## config.mk

```make
export PLATFORM = asap7
export DESIGN_NAME = fetch_stage
export DESIGN_NICKNAME = d
export VERILOG_FILES = /design/src/rtl/fetch_stage.sv
export SDC_FILE = /design/constraint.sdc
export NUM_CORES = 1
export LEC_CHECK = 0
export BUFFER_PORTS_ARGS = -buffer_cell BUFx4_ASAP7_75t_R
export CELL_PAD_IN_SITES_DETAIL_PLACEMENT = 1
export CELL_PAD_IN_SITES_GLOBAL_PLACEMENT = 2
export CORE_ASPECT_RATIO = 1.4
export CORE_MARGIN = 1.2
export CORE_UTILIZATION = 35
export CORNER = TC
export CTS_CLUSTER_DIAMETER = 25
export DETAILED_ROUTE_END_ITERATION = 8
export PLACE_DENSITY = 0.8
export SYNTH_ARGS = -nofsm -noshare
export SYNTH_HDL_FRONTEND = slang
export SYNTH_SLANG_ARGS = --single-unit
export TNS_END_PERCENT = 30
```

## constraint.sdc

```tcl
# times in ps, capacitances in fF
create_clock -name clk -period 336 [get_ports clk]
set_input_delay 33.6 -clock clk [delete_from_list [all_inputs] [get_ports clk]]
set_output_delay 33.6 -clock clk [all_outputs]
set_load 3 [all_outputs]
```

## src/rtl/fetch_stage.sv

```systemverilog
// Instruction-fetch front end: owns the PC, drives the instruction memory address and
// hands {pc, instr, pc+4} to decode over a registered valid/ready slot with a sticky fault.
module fetch_stage #(
    parameter logic [31:0] RESET_PC   = 32'h0000_0000,
    parameter int          IMEM_WORDS = 1024
) (
    input  logic        clk,
    input  logic        rst,
    output logic [31:0] imem_addr,
    input  logic [31:0] imem_rdata,
    input  logic        redirect_valid,
    input  logic [31:0] redirect_pc,
    output logic        out_valid,
    input  logic        out_ready,
    output logic [31:0] out_pc,
    output logic [31:0] out_instr,
    output logic [31:0] out_pc_plus4,
    output logic        fault,
    output logic [31:0] fault_pc
);

    // One bit wider than an address so the limit itself never wraps.
    localparam logic [32:0] LIMIT = 33'(IMEM_WORDS) * 33'd4;

    typedef enum logic [1:0] {S_IDLE, S_RUN, S_FAULT} state_t;

    typedef struct packed {
        logic [31:0] pc;
        logic [31:0] instr;
        logic [31:0] pc_plus4;
    } fetch_word_t;

    state_t      state;
    logic [31:0] pc;
    fetch_word_t out_q;

    logic free, accepted, pc_ok, redir_ok;

    assign imem_addr    = pc;
    assign out_pc       = out_q.pc;
    assign out_instr    = out_q.instr;
    assign out_pc_plus4 = out_q.pc_plus4;

    assign free     = !out_valid || out_ready;
    assign accepted = out_valid && out_ready;
    assign pc_ok    = {1'b0, pc} < LIMIT;
    assign redir_ok = (redirect_pc[1:0] == 2'b00) && ({1'b0, redirect_pc} < LIMIT);

    always_ff @(posedge clk or negedge rst) begin
        if (!rst) begin
            state     <= S_IDLE;
            pc        <= RESET_PC;
            out_q     <= '0;
            out_valid <= 1'b0;
            fault     <= 1'b0;
            fault_pc  <= '0;
        end else begin
            case (state)
                S_IDLE, S_RUN: begin
                    if (redirect_valid) begin
                        // Flush the slot; any same-cycle handshake still counts as taken.
                        out_valid <= 1'b0;
                        if (redir_ok) begin
                            pc    <= redirect_pc;
                            state <= S_RUN;
                        end else begin
                            fault    <= 1'b1;
                            fault_pc <= redirect_pc;
                            state    <= S_FAULT;
                        end
                    end else if (state == S_IDLE) begin
                        state <= S_RUN;
                    end else if (!pc_ok) begin
                        // Pending word stays visible until decode takes it.
                        fault    <= 1'b1;
                        fault_pc <= pc;
                        state    <= S_FAULT;
                        if (accepted) out_valid <= 1'b0;
                    end else if (free) begin
                        out_q.pc       <= pc;
                        out_q.instr    <= imem_rdata;
                        out_q.pc_plus4 <= pc + 32'd4;
                        out_valid      <= 1'b1;
                        pc             <= pc + 32'd4;
                    end
                end
                S_FAULT: begin
                    if (accepted) out_valid <= 1'b0;
                end
                default: state <= S_FAULT;
            endcase
        end
    end

endmodule

```

==> results of run 1 <==
-- metrics by stage --
stage / cell area (µm²) / instances / worst slack, ps
after floorplan: 122 / 957 / 43.1
after global placement: 148 / 1318 / 16.2
after detailed placement: 148 / 1318 / 15.0
after CTS: 160 / 1431 / 12.6
after global routing: 160 / 1432 / 2.94
final: 160 / 1432 / 4.57
-- layout make-up --
| cell class | instances | area, µm² |
|---|---|---|
| inverter | 164 | 7.22 |
| tie | 162 | 7.09 |
| tap | 156 | 4.55 |
| sequential | 162 | 61.4 |
| timing repair buffer | 338 | 32.3 |
| clock inverter | 10 | 1.49 |
| fill | 2205 | 162 |
| multi-input combinational | 418 | 41.9 |
| clock buffer | 22 | 4.33 |
-- worst max-delay path, cell delays in order (launching register included) --
cell and delay [ps]:
DFFASRHQNx1 71, NAND2x1 13, OR5x1 59, OR4x1 53, BUFx10 35, NAND2x1 27
OA21x2 25
-- final timing paths --
kind | from | endpoint | slack [ps] | cells after the start
min in group asynchronous | rst | out_instr[16] | 9 | 4
max reg2reg | imem_addr[16] | out_pc[8] | 5 | 6
min reg2reg | fault | fault | 56 | 1
max | imem_addr[16] | out_pc[8] | 5 | 6
min | redirect_pc[11] | fault_pc[11] | 9 | 4
max in group asynchronous | rst | imem_addr[30] | 261 | 4
-- state kept, by name (all words and copies together) (netlist names) --
register	count
fault	1
out_pc	32
state	2
fault_pc	32
out_instr	32
imem_addr	32
out_pc_plus4	30
out_valid	1
-- power breakdown --
part	internal (W)	total (W)	switching [W]
Combinational	0.0000435	0.0000939	0.0000503
Sequential	0.000409	0.000409	0.0000000498
Clock	0.000284	0.000524	0.000240
Total	0.000736	0.00103	0.000290
-- Yosys cell counts --
master,count
AO22x1,2
OA21x2,82
AO221x1,5
OR4x1,8
NOR2x1,13
OR2x2,7
NAND2x1,88
XOR2x2,1
OR3x1,11
AO21x2,1
INVx1,162
NAND3x1,1
NOR3x1,2
OAI22x1,1
INVx3,1
BUFx3,10
OA211x2,6
AOI22x1,5
BUFx6f,7
XNOR2x2,6
AOI21x1,36
AO22x2,2
AO21x1,16
AO32x1,1
DFFASRHQNx1,162
OAI21x1,11
OR5x1,5
BUFx2,29
BUFx4f,4
AND2x4,2
AND2x2,65
BUFx12f,1
OR3x2,1
AND5x1,2
INVx2,1
AND3x1,2
TIEHIx1,1
AND4x1,36
-- cell families after synthesis --
group                  count (synthesis)  share of synthesized area [%]
AND/OR/NAND/NOR                      243                           19.5
AO/OA/AOI/OAI                        168                           15.9
other                                  1                         0.0379
flip-flops                           162                           53.3
XOR/XNOR                               7                          0.974
buffers and inverters                215                           10.4
-- timing repair --
action	CTS	global route
setup endpoints to repair	0	0
hold buffers	81	1
hold endpoints to repair	94	1
-- per-layer routing --
| layer | up-vias | wire (µm) | global-route usage (%) | share of wire, % |
|---|---|---|---|---|
| M1 | 3277 | - | - | - |
| M2 | 4907 | 1200 | 19.7 | 38 |
| M3 | 475 | 1580 | 18.8 | 50 |
| M4 | 103 | 266 | 3.18 | 8.5 |
| M5 | 0 | 100 | 2.51 | 3.2 |
| M6 | 0 | 0 | 0 | 0 |
| M7 | - | 0 | 0 | 0 |
==> flow_summary.toml, run 1 <==
[run_status]
status = "completed"

[power_and_ir_drop]
power.density_nw_per_um2 = 6400
p_total_w = 0.00103
vdd.ir_drop.worst_uv = 2890
p_leak_nw = 157

[floorplan]
die_area_um2 = 424
initial_core_util_pct = 35.8
die_w_um = 17.7
rows = 78
io_pins = 230
core-area_um2 = 322
die_h_um = 23.9

[clocking]
cts_tree = "done"
cts_buffers = 17
worstSkewPairLatency_ps = 87
h-tree-depth = 4
path_clk_slew_ps = 18
cts_setup_buffers = 0
cts.sinks = 162
clock_path_buffers = 2
cts-root-buf = "BUFx4"

[final_layout]
antenna_cells = 0
layout_common_cells = "BUFx4 (230), INVx1 (162), DFFASRHQNx1 (162), TIEHIx1 (162), NAND2x1 (88)"
mostFrequentLayoutCell = "BUFx4"
synthToLayoutAreaGrowth_pct = 39.0
postLayoutCoreUtil_pct = 49.8
layout-drive-gt1-share_pct = 42.7
nNetsFinal = 1331

[placed_design]
gp_congestion = 0.550
place_hpwl_mm = 2.37
port_buffers = 229

[sta]
hold_viol = 0
fmax_mhz = 3020
period_share_pct = 98.6
final-max-slew-violation-count = 0
setup_tns_ps = 0
timing.hold.ws_ps = 8.62
finClkSkew_ps = 5.58
relSlewSlack_pct = 49.2
fin_crit_ps = 331
setup-violations-final = 0
tightest_slew_ps = 162
rsz0062_at_grt = "no"

[logic_synthesis]
synth-seq-cells = 162
synth_warnings = 1
yosysTopAreaCell = "DFFASRHQNx1"
syn-instance-count = 796
synth_area_um2 = 115
syn_avg_cell_area_um2 = 0.145
synth_cell_types = 38
ys_seq_area_share_pct = 53.3
synthTopCellsByArea = "DFFASRHQNx1 (53%), OA21x2 (7.3%), NAND2x1 (6.7%)"
synth_top_area_share_pct = 53.3

[drt]
first_pass_iters = 4
postRouteAntennaNets = 0
wirelength_mm = 3.15
post_drt_via_cell_ratio = 6.12
wl_per_cell_um = 2.20
drcViolationCount = 0
via_count = 8762
drt_iter0_drc = 178

[global_routing]
grt_max_degree = 53
grt_pass1_vias = 8411
gr-total-overflow = 0
grt_use_total_pct = 9.05
grt_pass1_wl_mm = 4.80

[worst_hold_path]
hp-class = "in -> reg"

[setup_path]
worstSetupStartpointType = "register"
cp.required_ps = 403
endpoint_kind = "register"
worst-setup-path-type = "reg -> reg"
worstPathArrival_ps = 398
crit_fanout = 49

[run]
drv_cap = 0
Power figures use the tool's default switching activity.
==> inputs of run 2 (changes only) <==
--- a/config.mk
+++ b/config.mk
@@ -15,6 +15,7 @@
 export CTS_CLUSTER_DIAMETER = 25
 export DETAILED_ROUTE_END_ITERATION = 8
 export PLACE_DENSITY = 0.8
+export SETUP_SLACK_MARGIN = 10.0
 export SYNTH_ARGS = -nofsm -noshare
 export SYNTH_HDL_FRONTEND = slang
 export SYNTH_SLANG_ARGS = --single-unit
==> run 2 against run 1 <==
Effect of this change: combinational power is essentially flat; final cell count increased by 0.49%; count of clock-buffer cells in the layout is the same; total power about the same; via count is 0.62% higher; critical endpoint unchanged; first-iteration DRC count up 2.2%; global-route usage did not move; clock power barely moved; sequential share of layout area decreased by 0.16 points.
==> flow_summary.toml, run 2 (synthesis results as in run 1) <==
[run_status]
status = "completed"

[sta]
relSlewSlack_pct = 50.1
finClkSkew_ps = 5.37
fmax_mhz = 3070
timing.hold.ws_ps = 8.72
final-max-slew-violation-count = 0
tightest_slew_ps = 160
setup-violations-final = 0
setup_tns_ps = 0
rsz0062_at_grt = "yes"
period_share_pct = 97.0
hold_viol = 0
fin_crit_ps = 326

[final_layout]
fillers = 2211
final_cells = 1439
layout_common_cells = "BUFx4 (230), INVx1 (162), DFFASRHQNx1 (162), TIEHIx1 (162), NAND2x1 (88)"
nNetsFinal = 1338
layout-drive-gt1-share_pct = 43.1
mostFrequentLayoutCell = "BUFx4"
synthToLayoutAreaGrowth_pct = 39.6
antenna_cells = 0
stdcell_area_um2 = 161

[clocking]
h-tree-depth = 4
cts.sinks = 162
cts_tree = "done"
worstSkewPairLatency_ps = 87
cts-root-buf = "BUFx4"
clock_path_buffers = 2
path_clk_slew_ps = 17
cts_buffers = 17

[placed_design]
place_area_um2 = 148
place_hpwl_mm = 2.37
dp.cells = 1318
port_buffers = 229
gp_congestion = 0.550

[floorplan]
core-area_um2 = 322
io_pins = 230
die_area_um2 = 424
rows = 78
initial_core_util_pct = 35.8
die_h_um = 23.9
die_w_um = 17.7

[drt]
post_drt_via_cell_ratio = 6.13
via_count = 8816
wirelength_mm = 3.15
drcViolationCount = 0
postRouteAntennaNets = 0
first_pass_iters = 4
wl_per_cell_um = 2.19
drt_iter0_drc = 182

[setup_path]
crit_fanout = 49
endpoint_kind = "register"
worstSetupStartpointType = "register"
worstPathArrival_ps = 393
r2r_slack_ps = 10
worst-setup-path-type = "reg -> reg"
cp.required_ps = 403

[global_routing]
grt_pass1_vias = 8411
grt_max_degree = 53
grt_use_total_pct = 9.05
grt_pass1_wl_mm = 4.80
gr-total-overflow = 0

[power_and_ir_drop]
power.density_nw_per_um2 = 6380
p_leak_nw = 158
vdd.ir_drop.worst_uv = 2900

[worst_hold_path]
hp-class = "in -> reg"

[run]
drv_cap = 0
-- run 2: cell count changes in the layout (fill, tap and decap cells not counted), sizes merged --
cell,before,now
BUF,360,367
-- run 2: worst paths after layout --
check | from | endpoint | cells past startpoint
worst min register to register | fault | fault | 1
worst min-delay path | redirect_pc[11] | fault_pc[11] | 4
min in group asynchronous | rst | out_instr[16] | 4
max in group asynchronous | rst | imem_addr[29] | 4
worst max register to register | imem_addr[25] | out_pc[8] | 6
worst max-delay path | imem_addr[25] | out_pc[8] | 6
-- run 2: critical path, stage by stage, from the launching register on --
cell and delay, ps:
DFFASRHQNx1 67, NAND2x1 13, OR5x1 58, OR4x1 52, BUFx10 36, NAND2x1 27, OA21x2 25
-- run 2: through the flow --
stage | power (W) | util (%) | setup WS [ps]
2_1_floorplan | 0.000455 | - | 43.1
3_3_place_gp | 0.000496 | 46.1 | 16.2
3_5_place_dp | 0.000496 | 46.1 | 15.0
4_1_cts | 0.00103 | 49.8 | 12.6
5_1_grt | 0.00106 | 50.0 | 9.39
6_report | 0.00103 | 50.0 | 10.2
-- run 2: cell type report --
class,count,area (µm²),share of cell area [%]
tap,156,4.55,2.83
multi-input combinational,418,42.0,26.1
inverter,164,7.22,4.48
clock inverter,10,1.49,0.924
sequential,162,61.4,38.1
clock buffer,22,4.33,2.69
tie,162,7.09,4.40
timing repair buffer,345,33.0,20.5
-- run 2: timing repair --
item / CTS / global route
hold buffers: 81 / 1
endpoints found under the setup margin: 0 / 31
setup buffers: 0 / 7
endpoints found under the hold margin: 94 / 1
-- run 2: where the power goes --
| part | switching, W | total [W] | internal [W] |
|---|---|---|---|
| combinational | 0.0000504 | 0.0000940 | 0.0000435 |
| clock | 0.000240 | 0.000524 | 0.000284 |
| sequential | 0.0000000498 | 0.000409 | 0.000409 |
-- run 2: layer usage --
layer / wire length [µm] / part of all wire [%] / global-route usage, %
M3: 1580 / 50 / 18.8
M5: 99 / 3.1 / 2.51
M7: 0 / 0 / 0
M6: 0 / 0 / 0
M2: 1210 / 38 / 19.7
M4: 262 / 8.3 / 3.18
